$ cat src/rtl/softmax_pkg.sv
// rtl/softmax_pkg.sv - shared state encoding, latency defaults and helpers for the softmax controller
package softmax_pkg;

    localparam int DEF_MAX_LEN  = 1024;
    localparam int DEF_ADDR_W   = 10;
    localparam int DEF_EXPO_LAT = 3;
    localparam int DEF_ACC_LAT  = 2;
    localparam int DEF_RECI_LAT = 4;
    localparam int DEF_MULT_LAT = 3;

    typedef enum logic [2:0] {
        ST_IDLE       = 3'd0,
        ST_EXP        = 3'd1,
        ST_EXP_DRAIN  = 3'd2,
        ST_ACC_WAIT   = 3'd3,
        ST_RECI       = 3'd4,
        ST_MULT       = 3'd5,
        ST_MULT_DRAIN = 3'd6,
        ST_DONE       = 3'd7
    } state_t;

    // Increment that sticks at all-ones instead of wrapping
    function automatic logic [31:0] sat_inc32(input logic [31:0] v);
        return (v == 32'hFFFF_FFFF) ? v : v + 32'd1;
    endfunction

endpackage

$ cat src/rtl/ctrl_delay_line.sv
// rtl/ctrl_delay_line.sv - fixed-depth valid+address shift register with asynchronous clear
module ctrl_delay_line #(
    parameter int DEPTH  = 3,
    parameter int ADDR_W = 10
) (
    input  logic              clk,
    input  logic              rst,
    input  logic              in_valid,
    input  logic [ADDR_W-1:0] in_addr,
    output logic              out_valid,
    output logic [ADDR_W-1:0] out_addr
);

    logic              valid_sr [DEPTH];
    logic [ADDR_W-1:0] addr_sr  [DEPTH];

    // Shift every stage by one per cycle; reset empties the whole line so no stale write-back survives
    always_ff @(posedge clk or negedge rst) begin
        if (!rst) begin
            for (int i = 0; i < DEPTH; i++) begin
                valid_sr[i] <= 1'b0;
                addr_sr[i]  <= '0;
            end
        end else begin
            valid_sr[0] <= in_valid;
            addr_sr[0]  <= in_addr;
            for (int i = 1; i < DEPTH; i++) begin
                valid_sr[i] <= valid_sr[i-1];
                addr_sr[i]  <= addr_sr[i-1];
            end
        end
    end

    assign out_valid = valid_sr[DEPTH-1];
    assign out_addr  = addr_sr[DEPTH-1];

endmodule

$ cat src/rtl/softmax_seq_ctrl.sv
// rtl/softmax_seq_ctrl.sv - softmax datapath sequencer; optional cycle counter under SOFTMAX_CTRL_PERF_EN
module softmax_seq_ctrl
    import softmax_pkg::*;
#(
    parameter int MAX_LEN  = DEF_MAX_LEN,
    parameter int ADDR_W   = DEF_ADDR_W,
    parameter int EXPO_LAT = DEF_EXPO_LAT,
    parameter int ACC_LAT  = DEF_ACC_LAT,
    parameter int RECI_LAT = DEF_RECI_LAT,
    parameter int MULT_LAT = DEF_MULT_LAT
) (
    input  logic              clk,
    input  logic              rst,
    input  logic              start,
    input  logic [ADDR_W:0]   vec_len,
    output logic              busy,
    output logic              done,
    output logic              len_err,
    output logic              ram1_en_b,
    output logic [ADDR_W-1:0] ram1_addr_b,
    output logic              ram2_en_a,
    output logic              ram2_wr_en_a,
    output logic [ADDR_W-1:0] ram2_addr_a,
    output logic              acc_clr,
    output logic              acc_en,
    output logic              reci_start,
    output logic              ram2_en_b,
    output logic [ADDR_W-1:0] ram2_addr_b,
    output logic              ram3_enable_a,
    output logic              ram3_wr_en_a,
    output logic [ADDR_W-1:0] ram3_addr_a,
    output logic [31:0]       perf_cycles
);

    localparam int CNT_W = ADDR_W + 1;
    localparam logic [CNT_W-1:0] MAX_LEN_C = CNT_W'(MAX_LEN);
    localparam logic [CNT_W-1:0] EXPO_LAST = CNT_W'(EXPO_LAT - 1);
    localparam logic [CNT_W-1:0] ACC_LAST  = CNT_W'(ACC_LAT - 1);
    localparam logic [CNT_W-1:0] RECI_LAST = CNT_W'(RECI_LAT - 1);
    localparam logic [CNT_W-1:0] MULT_LAST = CNT_W'(MULT_LAT - 1);

    state_t            state, state_n;
    logic [CNT_W-1:0]  cnt, cnt_n;
    logic [CNT_W-1:0]  len_q, len_n;

    logic              busy_n, done_n, len_err_n, acc_clr_n;
    logic              ram1_en_n, reci_start_n, ram2b_en_n;
    logic [ADDR_W-1:0] ram1_addr_n, ram2b_addr_n;

    logic              expo_valid, mult_valid;
    logic [ADDR_W-1:0] expo_addr, mult_addr;

    // Next state, phase counter and next output values; outputs lag the state by one registered cycle
    always_comb begin
        state_n      = state;
        cnt_n        = cnt;
        len_n        = len_q;
        busy_n       = (state != ST_IDLE);
        done_n       = 1'b0;
        len_err_n    = 1'b0;
        acc_clr_n    = 1'b0;
        ram1_en_n    = 1'b0;
        ram1_addr_n  = '0;
        reci_start_n = 1'b0;
        ram2b_en_n   = 1'b0;
        ram2b_addr_n = '0;
        case (state)
            ST_IDLE: begin
                if (start) begin
                    if (vec_len != '0 && vec_len <= MAX_LEN_C) begin
                        len_n     = vec_len;
                        cnt_n     = '0;
                        acc_clr_n = 1'b1;
                        state_n   = ST_EXP;
                    end else begin
                        len_err_n = 1'b1;
                    end
                end
            end
            ST_EXP: begin
                ram1_en_n   = 1'b1;
                ram1_addr_n = cnt[ADDR_W-1:0];
                if (cnt == len_q - CNT_W'(1)) begin
                    cnt_n   = '0;
                    state_n = ST_EXP_DRAIN;
                end else begin
                    cnt_n = cnt + CNT_W'(1);
                end
            end
            ST_EXP_DRAIN: begin
                if (cnt == EXPO_LAST) begin
                    cnt_n   = '0;
                    state_n = ST_ACC_WAIT;
                end else begin
                    cnt_n = cnt + CNT_W'(1);
                end
            end
            ST_ACC_WAIT: begin
                if (cnt == ACC_LAST) begin
                    cnt_n   = '0;
                    state_n = ST_RECI;
                end else begin
                    cnt_n = cnt + CNT_W'(1);
                end
            end
            ST_RECI: begin
                reci_start_n = (cnt == '0);
                if (cnt == RECI_LAST) begin
                    cnt_n   = '0;
                    state_n = ST_MULT;
                end else begin
                    cnt_n = cnt + CNT_W'(1);
                end
            end
            ST_MULT: begin
                ram2b_en_n   = 1'b1;
                ram2b_addr_n = cnt[ADDR_W-1:0];
                if (cnt == len_q - CNT_W'(1)) begin
                    cnt_n   = '0;
                    state_n = ST_MULT_DRAIN;
                end else begin
                    cnt_n = cnt + CNT_W'(1);
                end
            end
            ST_MULT_DRAIN: begin
                if (cnt == MULT_LAST) begin
                    cnt_n   = '0;
                    state_n = ST_DONE;
                end else begin
                    cnt_n = cnt + CNT_W'(1);
                end
            end
            ST_DONE: begin
                done_n  = 1'b1;
                state_n = ST_IDLE;
            end
            default: begin
                state_n = ST_IDLE;
            end
        endcase
    end

    // State, counters and registered control outputs
    always_ff @(posedge clk or negedge rst) begin
        if (!rst) begin
            state       <= ST_IDLE;
            cnt         <= '0;
            len_q       <= '0;
            busy        <= 1'b0;
            done        <= 1'b0;
            len_err     <= 1'b0;
            acc_clr     <= 1'b0;
            ram1_en_b   <= 1'b0;
            ram1_addr_b <= '0;
            reci_start  <= 1'b0;
            ram2_en_b   <= 1'b0;
            ram2_addr_b <= '0;
        end else begin
            state       <= state_n;
            cnt         <= cnt_n;
            len_q       <= len_n;
            busy        <= busy_n;
            done        <= done_n;
            len_err     <= len_err_n;
            acc_clr     <= acc_clr_n;
            ram1_en_b   <= ram1_en_n;
            ram1_addr_b <= ram1_addr_n;
            reci_start  <= reci_start_n;
            ram2_en_b   <= ram2b_en_n;
            ram2_addr_b <= ram2b_addr_n;
        end
    end

    ctrl_delay_line #(.DEPTH(EXPO_LAT), .ADDR_W(ADDR_W)) u_expo_dl (
        .clk       (clk),
        .rst       (rst),
        .in_valid  (ram1_en_b),
        .in_addr   (ram1_addr_b),
        .out_valid (expo_valid),
        .out_addr  (expo_addr)
    );

    ctrl_delay_line #(.DEPTH(MULT_LAT), .ADDR_W(ADDR_W)) u_mult_dl (
        .clk       (clk),
        .rst       (rst),
        .in_valid  (ram2_en_b),
        .in_addr   (ram2_addr_b),
        .out_valid (mult_valid),
        .out_addr  (mult_addr)
    );

    assign ram2_en_a     = expo_valid;
    assign ram2_wr_en_a  = expo_valid;
    assign acc_en        = expo_valid;
    assign ram2_addr_a   = expo_addr;
    assign ram3_enable_a = mult_valid;
    assign ram3_wr_en_a  = mult_valid;
    assign ram3_addr_a   = mult_addr;

`ifdef SOFTMAX_CTRL_PERF_EN
    logic [31:0] perf_cnt;
    logic [31:0] perf_q;

    // Count cycles from acceptance (counted as 1) through the done cycle; snapshot when done is raised
    always_ff @(posedge clk or negedge rst) begin
        if (!rst) begin
            perf_cnt <= '0;
            perf_q   <= '0;
        end else begin
            if (state == ST_IDLE) begin
                if (acc_clr_n) begin
                    perf_cnt <= 32'd1;
                end
            end else begin
                perf_cnt <= sat_inc32(perf_cnt);
            end
            if (state == ST_DONE) begin
                perf_q <= sat_inc32(perf_cnt);
            end
        end
    end

    assign perf_cycles = perf_q;
`else
    assign perf_cycles = 32'd0;
`endif

endmodule

$ cat config.mk
export PLATFORM = ihp-sg13g2
export DESIGN_NAME = softmax_seq_ctrl
export DESIGN_NICKNAME = d
export VERILOG_FILES = /design/src/rtl/softmax_pkg.sv /design/src/rtl/ctrl_delay_line.sv /design/src/rtl/softmax_seq_ctrl.sv
export SDC_FILE = /design/constraint.sdc
export NUM_CORES = 1
export LEC_CHECK = 0
export BUFFER_PORTS_ARGS = -buffer_cell sg13g2_buf_2
export CAP_MARGIN = 20
export CORE_UTILIZATION = 45
export CTS_BUF_LIST = sg13g2_buf_4
export DETAILED_ROUTE_END_ITERATION = 8
export HOLD_SLACK_MARGIN = 0.02
export PLACE_DENSITY_LB_ADDON = 0.05
export RECOVER_POWER = 50
export SLEW_MARGIN = 0
export SYNTH_ARGS = -nofsm -noshare
export SYNTH_HDL_FRONTEND = slang
export SYNTH_HIERARCHICAL = 1
export SYNTH_SLANG_ARGS = --single-unit
$ cat constraint.sdc
create_clock -name clk -period 1.5 [get_ports clk]
set_clock_uncertainty 0.05 [all_clocks]
set_input_delay 0.45 -clock clk [delete_from_list [all_inputs] [get_ports clk]]
set_output_delay 0.45 -clock clk [all_outputs]
set_load 0.005 [all_outputs]
==> impl_metrics.env, run 1 <==
export IMPL_crit_required_ps=1690
export IMPL_n_antenna_cell=0
export IMPL_numPortBuffers=65
export IMPL_hp_start="u_mult_dl/addr_sr[25]"
export IMPL_hp_class="reg -> reg"
export IMPL_stdcell_area_mm2=0.0101
export IMPL_syn_area_mm2=0.00846
export IMPL_wirelength_um=13800
export IMPL_dp_hpwl_um=10200
export IMPL_ys_warnings_count=5
export IMPL_worst_slack_ps=94.8
export IMPL_cp_start_kind="register"
export IMPL_power_density_mw_per_mm2=615
export IMPL_status="finished with violations"
export IMPL_wl_metal4_um=154
export IMPL_die_area_mm2=0.0296
export IMPL_cts_tree="done"
export IMPL_crit_path_end="cnt[8]"
export IMPL_r2r_start="len_q[2]"
export IMPL_final_max_slew_violation_count=0
export IMPL_drv_cap=0
export IMPL_top_level_ports=98
export IMPL_finalCritPeriodShare=0.937
export IMPL_yosys_area_top_type_share=0.684
export IMPL_vias_per_cell=5.40
export IMPL_fin_nets=570
export IMPL_cp_arrival_ps=1600
export IMPL_ff2ff_setup_slack_ps=90
export IMPL_vias=3045
export IMPL_placed_cell_area_mm2=0.00937
export IMPL_yosysSeqAreaShare=0.684
export IMPL_antenna_found_initial=0
export IMPL_synth_distinct_cells=33
export IMPL_reg2reg_depth=8
export IMPL_syn_to_final_growth_pct=19.8
export IMPL_clock_sinks=118
export IMPL_grt_max_degree=17
export IMPL_p_leak_nw=555
export IMPL_hold_viol_final=0
export IMPL_yosys_area_top_type="dfrbpq_1"
export IMPL_final_layout_size_suffix_gt1_frac=0.238
export IMPL_cts_buffers=49
export IMPL_crit_fanout=8
export IMPL_row_count=35
export IMPL_rsz0062_at_grt="yes"
export IMPL_tns_ps=0
export IMPL_taps=0
export IMPL_violations="fanout limit"
export IMPL_syn_area_per_cell_um2=21.1
export IMPL_grt_pass1_vias=3191
export IMPL_synth_seq_cells=118
export IMPL_start_util=0.467
export IMPL_timing_rr_end="cnt[8]"
export IMPL_drc=0
export IMPL_grt_usage=0.0643
export IMPL_wl_metal2_um=7790
export IMPL_grt_pass1_wl_um=21500
export IMPL_die_y_um=172
export IMPL_crit_path_start="len_q[2]"
export IMPL_fanout_violations=1
export IMPL_first_pass_iters=4
export IMPL_route_detailed_wl_per_inst_um=24.4
export IMPL_clk_root_buffer_cell="buf_4"
export IMPL_route_metal3_wl_um=5800
export IMPL_place_ws_ps=-200
export IMPL_synthCells=401
export IMPL_relSlewSlack=0.902
export IMPL_synth_area_top_cells="dfrbpq_1 (68%), buf_1 (5.3%), mux2_1 (3.2%), nor3_1 (3.0%), o21ai_1 (2.1%)"
export IMPL_fmax_ghz=0.712
export IMPL_worstSkewPairLatency_ps=370
export IMPL_setup_viol=0
export IMPL_drtIter0Drc=174
export IMPL_crit_path_end_kind="register"
export IMPL_worstSetupPathType="reg -> reg"
export IMPL_ir_drop_uv=6470
export IMPL_final_antenna_net_count=0
export IMPL_grt_ovfl_total=0
export IMPL_tightest_slew_ps=246
export IMPL_die_width_um=172
export IMPL_coreArea_mm2=0.0181
export IMPL_min_period_ps=1410
export IMPL_nFillCells=970
export IMPL_place_gp_congestion=0.474
export IMPL_cts_max_path_buffers=3
export IMPL_clk_pin_slew_ps=40
export IMPL_htree_levels=5
## through the flow
step           std cells  utilization  power [W]  hold WS [ps]
6_report             564        0.560    0.00623           135
5_1_grt              564        0.560    0.00646           139
4_1_cts              561        0.560    0.00629           139
3_5_place_dp         502        0.518    0.00424           134
3_3_place_gp         498        0.516    0.00424           134
2_1_floorplan        432            -    0.00418           134
## power by group
part	switching (W)	internal, W	total (W)
Combinational	0.0000650	0.0000258	0.0000908
Clock	0.000827	0.00121	0.00203
Sequential	0	0.00411	0.00411
Total	0.000891	0.00534	0.00623
## cells by family after synthesis
family,Yosys count,synth area share
xor+xnor,9,0.0155
other cells,1,0.000858
simple gates,142,0.158
flops,118,0.684
compound gates,34,0.0388
mux,15,0.0322
buf+inv,82,0.0715
## per-layer routing
layer	up-vias	track usage	part of all wire
Metal5	-	0	0.00051
Metal4	2	0	0.011
Metal3	36	0.0977	0.42
Metal2	1328	0.167	0.57
Metal1	1679	-	-
## cell usage in the layout, fill, tap and decap left out, types with 9 or more instances in the layout
master	netlist	routed
nor4_1	9	9
and2_1	15	15
dfrbpq_1	118	116
tielo	1	32
buf_4	3	54
inv_1	12	22
nor2_1	19	19
nand2b_1	11	11
mux2_1	15	15
nor2b_1	9	9
buf_1	62	69
nor3_1	28	27
o21ai_1	20	20
buf_2	5	68
nand2_1	21	21
## worst max-delay path: stages, from the launching register on
cell and delay (ps):
dfrbpq_1 180, buf_2 100, xor2_1 120, nor4_1 150
a22oi_1 110, or4_1 230, buf_4 110, nor3_2 140
o21ai_1 100
## how the worst min path moves through the flow
| stage | to | depth (start not counted) |
|---|---|---|
| floorplan | u_expo_dl/addr_sr[10] | 0 |
| global placement | u_mult_dl/out_addr[8] | 0 |
| detailed placement | u_expo_dl/out_addr[0] | 0 |
| CTS | u_expo_dl/addr_sr[13] | 0 |
| global route | u_mult_dl/valid_sr[1] | 0 |
| finish | u_mult_dl/addr_sr[15] | 0 |
## flip-flops by register name, summed over array words and instances, names as in the netlist, 2 cells and up
name	count
u_expo_dl/addr_sr	20
cnt	11
u_mult_dl/out_addr	10
u_mult_dl/addr_sr	20
ram2_addr_b	10
u_expo_dl/out_addr	10
u_mult_dl/valid_sr	2
ram1_addr_b	10
state	3
len_q	11
u_expo_dl/valid_sr	2
## Yosys cell counts, drive strengths merged
| cell | n |
|---|---|
| a221oi | 1 |
| or4 | 1 |
| and2 | 15 |
| xnor2 | 5 |
| nor2 | 20 |
| inv | 12 |
| a21o | 2 |
| a22oi | 4 |
| and3 | 4 |
| dfrbpq | 118 |
| o21ai | 20 |
| and4 | 1 |
| nor4 | 12 |
| nand3b | 1 |
| buf | 70 |
| nand4 | 7 |
| xor2 | 4 |
| nand2 | 21 |
| tielo | 1 |
| nor2b | 9 |
| nand2b | 11 |
| nand3 | 8 |
| or3 | 1 |
| nor3 | 30 |
| mux2 | 15 |
| a21oi | 7 |
| or2 | 1 |
## final cells by class
type / count / area, um^2 / area share
sequential: 118 / 5780 / 0.571
multi-input combinational: 200 / 2070 / 0.204
timing repair buffer: 143 / 1210 / 0.120
clock buffer: 49 / 711 / 0.0702
tie: 32 / 232 / 0.0229
inverter: 12 / 65.3 / 0.00645
clock inverter: 10 / 54.4 / 0.00537
## timing repair
item                                    in CTS  in global routing
resized for setup                            0                  6
endpoints found under the setup margin       0                 11
hold buffers                                 0                  0
setup buffers                                0                  3
Power figures use the tool's default switching activity.
==> inputs of run 2 (changes only) <==
CORE_ASPECT_RATIO = 1.25   (was not set)
==> impl_metrics.env, run 2 (synthesis results as in run 1) <==
export IMPL_holdWs_ps=138
export IMPL_fin_nets=568
export IMPL_final_cell_mix="dfrbpq_1 (118), buf_2 (70), buf_1 (68)"
export IMPL_drv_cap=0
export IMPL_crit_fanout=6
export IMPL_final_common_cell="dfrbpq_1"
export IMPL_critPathMaxStageDelay_ps=220
export IMPL_fanout_violations=1
export IMPL_relSlewSlack=0.899
export IMPL_final_antenna_net_count=0
export IMPL_critical_path_slowest_cell="or4_1"
export IMPL_drc=0
export IMPL_vias_per_cell=5.55
export IMPL_p_total_w=0.00625
export IMPL_min_period_ps=1410
export IMPL_nFillCells=995
export IMPL_grt_usage=0.0660
export IMPL_power_density_mw_per_mm2=619
export IMPL_comb_power_share=0.014
export IMPL_cp_depth=9
export IMPL_htree_levels=5
export IMPL_setup_viol=0
export IMPL_antenna_found_initial=0
export IMPL_cts_tree="done"
export IMPL_grt_busiest_layer="Metal2"
export IMPL_drtIter0Drc=186
export IMPL_reg2reg_depth=9
export IMPL_grt_pass1_vias=3193
export IMPL_ir_drop_uv=8630
export IMPL_taps=0
export IMPL_intPower_w=0.00534
export IMPL_grt_pass1_wl_um=22100
export IMPL_grt_max_degree=17
export IMPL_start_util=0.459
export IMPL_grt_ovfl_total=0
export IMPL_n_antenna_cell=0
export IMPL_fmax_ghz=0.709
export IMPL_crit_path_end_kind="register"
export IMPL_first_pass_iters=4
export IMPL_violations="fanout limit"
export IMPL_numPortBuffers=65
export IMPL_seqPwrFrac=0.658
export IMPL_cp_arrival_ps=1610
export IMPL_hold_buffers=0
export IMPL_die_area_mm2=0.0297
export IMPL_clk_root_buffer_cell="buf_4"
export IMPL_place_ws_ps=-187
export IMPL_top_level_ports=98
export IMPL_row_count=40
export IMPL_vias=3120
export IMPL_die_y_um=188
export IMPL_status="finished with violations"
export IMPL_sw_frac_of_total=0.146
export IMPL_route_detailed_wl_per_inst_um=25.7
export IMPL_grtUsagemetal4=0
export IMPL_multiInputGateArea_mm2=0.00207
export IMPL_final_layout_size_suffix_gt1_frac=0.233
export IMPL_worstSkewPairLatency_ps=380
export IMPL_dp_hpwl_um=10800
export IMPL_cts_max_path_buffers=3
export IMPL_clkPwrFrac=0.328
export IMPL_coreArea_mm2=0.0184
export IMPL_cts_buffers=49
export IMPL_crit_required_ps=1700
export IMPL_syn_to_final_growth_pct=19.3
export IMPL_wirelength_um=14500
export IMPL_final_max_slew_violation_count=0
export IMPL_clk_pin_slew_ps=40
export IMPL_die_width_um=158
export IMPL_finalCritPeriodShare=0.941
export IMPL_tns_ps=0
export IMPL_clock_sinks=118
export IMPL_power_switching_w=0.000909
export IMPL_p_leak_nw=576
export IMPL_hold_viol_final=0
export IMPL_place_gp_congestion=0.482
export IMPL_hp_class="reg -> reg"
export IMPL_cpMostUsedCell="buf_2"
export IMPL_register_area_mm2=0.00578
export IMPL_worst_path_buf_inv=3
export IMPL_rsz0062_at_grt="no"
export IMPL_whs_path_depth=0
export IMPL_worstSetupPathType="reg -> reg"
export IMPL_cp_start_kind="register"
export IMPL_crit_family="simple AND/OR/NAND/NOR gates"
export IMPL_final_util=0.547
export IMPL_grt_use_metal2=0.176
export IMPL_largestRegisters="u_expo_dl/addr_sr: 20 flops, u_mult_dl/addr_sr: 20 flops"
export IMPL_crit_chain="buf_2 -> xor2_1 -> nor4_2 -> a22oi_1 -> or4_1 -> buf_4 -> buf_2 -> o21ai_1 -> nand3_1"
export IMPL_worst_slack_ps=88.8
export IMPL_tightest_slew_ps=252
export IMPL_grt_use_metal3=0.0951
==> run 2: changes by cell type in the layout (fill, tap and decap cells not counted), moves of 2 or more <==
cell / previous run / this run
dfrbpq_2: 2 / 0
buf_2: 68 / 70
dfrbpq_1: 116 / 118
buf_4: 54 / 52
==> run 2: worst paths after layout <==
path,startpoint,to,slack [ps]
max,len_q[2],cnt[9],90
min,u_expo_dl/addr_sr[24],u_expo_dl/addr_sr[14],140
max reg2reg,len_q[2],cnt[9],90
min reg2reg,u_expo_dl/addr_sr[24],u_expo_dl/addr_sr[14],140
max in group asynchronous,rst,cnt[6],400
min in group asynchronous,rst,ram1_en_b,310
==> run 2: cell type report <==
type	count	share of cell area
clock buffer	49	0.0705
sequential	118	0.573
tie	32	0.0230
timing repair buffer	141	0.116
clock inverter	10	0.00539
multi-input combinational	200	0.206
inverter	12	0.00647
==> run 2: through the flow <==
stage	cell area (um^2)	std cells
finish	10100	562
global route	10100	562
CTS	10100	559
detailed placement	9340	500
global placement	9340	500
floorplan	8680	432
==> run 2: power by group through the flow <==
stage | Clock, W | Combinational (W) | Sequential [W]
floorplan | 0 | 0.0000277 | 0.00415
global placement | 0 | 0.0000898 | 0.00415
detailed placement | 0 | 0.0000918 | 0.00415
CTS | 0.00209 | 0.0000921 | 0.00411
global route | 0.00227 | 0.0000993 | 0.00410
finish | 0.00205 | 0.0000875 | 0.00411
==> run 2: what timing repair did <==
item                                    4_1_cts  5_1_grt
endpoints found under the setup margin        0       11
resized for setup                             0        2
setup buffers                                 0        3
==> run 2: routing by layer <==
metal	share of wire	wire length (um)
Metal5	0	0
Metal4	0.040	579
Metal3	0.40	5780
Metal2	0.56	8090
==> inputs of run 3 (changes only) <==
CORE_UTILIZATION = 50   (was 45)
==> impl_metrics.env, run 3 (synthesis results as in run 1) <==
export IMPL_status="finished with violations"
export IMPL_violations="fanout limit"
export IMPL_crit_required_ps=1700
export IMPL_clkPwrFrac=0.324
export IMPL_final_util=0.610
export IMPL_die_width_um=151
export IMPL_drtIter0Drc=153
export IMPL_vias=3114
export IMPL_finalCritPeriodShare=0.976
export IMPL_wirelength_um=14100
export IMPL_fanout_violations=1
export IMPL_wl_metal2_um=7890
export IMPL_clk_pin_slew_ps=40
export IMPL_dp_hpwl_um=10700
export IMPL_first_pass_iters=4
export IMPL_grt_usage=0.0717
export IMPL_intPower_w=0.00534
export IMPL_vias_per_cell=5.54
export IMPL_worstSkewPairLatency_ps=370
export IMPL_taps=0
export IMPL_final_common_cell="dfrbpq_1"
export IMPL_seqPwrFrac=0.662
export IMPL_worst_slack_ps=36.6
export IMPL_power_switching_w=0.000872
export IMPL_p_leak_nw=462
export IMPL_grt_pass1_vias=3225
export IMPL_cp_start_kind="register"
export IMPL_htree_levels=5
export IMPL_grt_max_degree=17
export IMPL_fmax_ghz=0.683
export IMPL_cts_buffers=49
export IMPL_dp_cells=500
export IMPL_wl_metal4_um=616
export IMPL_place_gp_congestion=0.529
export IMPL_start_util=0.509
export IMPL_place_ws_ps=-162
export IMPL_hold_viol_final=0
export IMPL_route_metal3_wl_um=5560
export IMPL_hold_buffers=0
export IMPL_cts_tree="done"
export IMPL_min_period_ps=1460
export IMPL_final_cell_mix="dfrbpq_1 (117), buf_2 (70), buf_1 (66)"
export IMPL_tightest_slew_ps=254
export IMPL_clock_sinks=118
export IMPL_relSlewSlack=0.899
export IMPL_top_level_ports=98
export IMPL_die_area_mm2=0.0273
export IMPL_power_density_mw_per_mm2=612
export IMPL_reg2reg_depth=9
export IMPL_hp_class="reg -> reg"
export IMPL_holdWs_ps=140
export IMPL_clk_root_buffer_cell="buf_4"
export IMPL_coreArea_mm2=0.0166
export IMPL_grt_ovfl_total=0
export IMPL_layout_cells_non_filler=562
export IMPL_die_y_um=180
export IMPL_antenna_found_initial=0
export IMPL_cp_arrival_ps=1670
export IMPL_syn_to_final_growth_pct=20.0
export IMPL_ir_drop_uv=9960
export IMPL_drc=0
export IMPL_fin_nets=568
export IMPL_n_antenna_cell=0
export IMPL_cts_max_path_buffers=3
export IMPL_worstSetupPathType="reg -> reg"
export IMPL_top_layer="Metal4"
export IMPL_final_antenna_net_count=0
export IMPL_final_max_slew_violation_count=0
export IMPL_crit_fanout=7
export IMPL_numPortBuffers=65
export IMPL_comb_power_share=0.014
export IMPL_largestRegisters="u_expo_dl/addr_sr: 20 flops, u_mult_dl/addr_sr: 20 flops"
export IMPL_row_count=38
export IMPL_final_layout_size_suffix_gt1_frac=0.242
export IMPL_drv_cap=0
export IMPL_grt_pass1_wl_um=22200
export IMPL_sw_frac_of_total=0.140
export IMPL_setup_viol=0
export IMPL_rsz0062_at_grt="yes"
export IMPL_crit_path_end_kind="register"
export IMPL_route_detailed_wl_per_inst_um=25.0
export IMPL_whs_path_depth=0
-- run 3: cell types whose count changed in the layout (fill, tap and decap cells not counted) --
| cell | change |
|---|---|
| nor4_2 | +1 |
| nor3_1 | -1 |
| dfrbpq_2 | +1 |
| buf_1 | -2 |
| dfrbpq_1 | -1 |
| nor4_1 | -1 |
| buf_8 | +2 |
| nor3_2 | +1 |
-- run 3: layout make-up --
cell class	instances	area, um^2
multi-input combinational	200	2090
tie	32	232
fill	860	6470
inverter	12	65.3
clock inverter	10	54.4
sequential	118	5780
timing repair buffer	141	1200
clock buffer	49	711
-- run 3: critical path, stage by stage (launching register included) --
cell and delay [ps]:
dfrbpq_2 190, nor4_2 140, buf_2 140, buf_8 80, nand3b_1 90, mux2_1 160
nand4_1 130, buf_4 130, nor2_2 150, o21ai_1 90
-- run 3: power by group through the flow --
stage | Sequential (W) | Clock, W | Combinational, W
after floorplan | 0.00415 | 0 | 0.0000277
final | 0.00411 | 0.00201 | 0.0000867
after detailed placement | 0.00415 | 0 | 0.0000922
after CTS | 0.00411 | 0.00206 | 0.0000923
after global placement | 0.00415 | 0 | 0.0000901
after global routing | 0.00410 | 0.00223 | 0.0000999
-- run 3: stage by stage --
stage          area [um^2]  power, W  TNS [ps]
2_1_floorplan         8680   0.00418     -28.2
5_1_grt              10100   0.00644      -365
3_3_place_gp          9350   0.00424     -2020
3_5_place_dp          9350   0.00424     -2860
4_1_cts              10100   0.00626         0
6_report             10100   0.00621         0
-- run 3: final timing paths --
kind	start	to	slack [ps]
worst max-delay path	len_q[0]	cnt[1]	40
worst min-delay path	u_expo_dl/addr_sr[28]	u_expo_dl/addr_sr[18]	140
worst max register to register	len_q[0]	cnt[1]	40
worst min register to register	u_expo_dl/addr_sr[28]	u_expo_dl/addr_sr[18]	140
max in group asynchronous	rst	ram1_addr_b[6]	430
min in group asynchronous	rst	ram1_en_b	330
-- run 3: repair_timing --
action                                  in CTS  in global routing
gates resized for setup                      1                  5
setup buffers                                0                  3
pin swaps                                    1                 12
endpoints found under the setup margin       4                  9
-- run 3: layer usage --
metal / up-vias / global-route usage
Metal5: - / 0
Metal4: 0 / 0.00480
Metal3: 73 / 0.101
Metal2: 1353 / 0.193
Metal1: 1688 / -
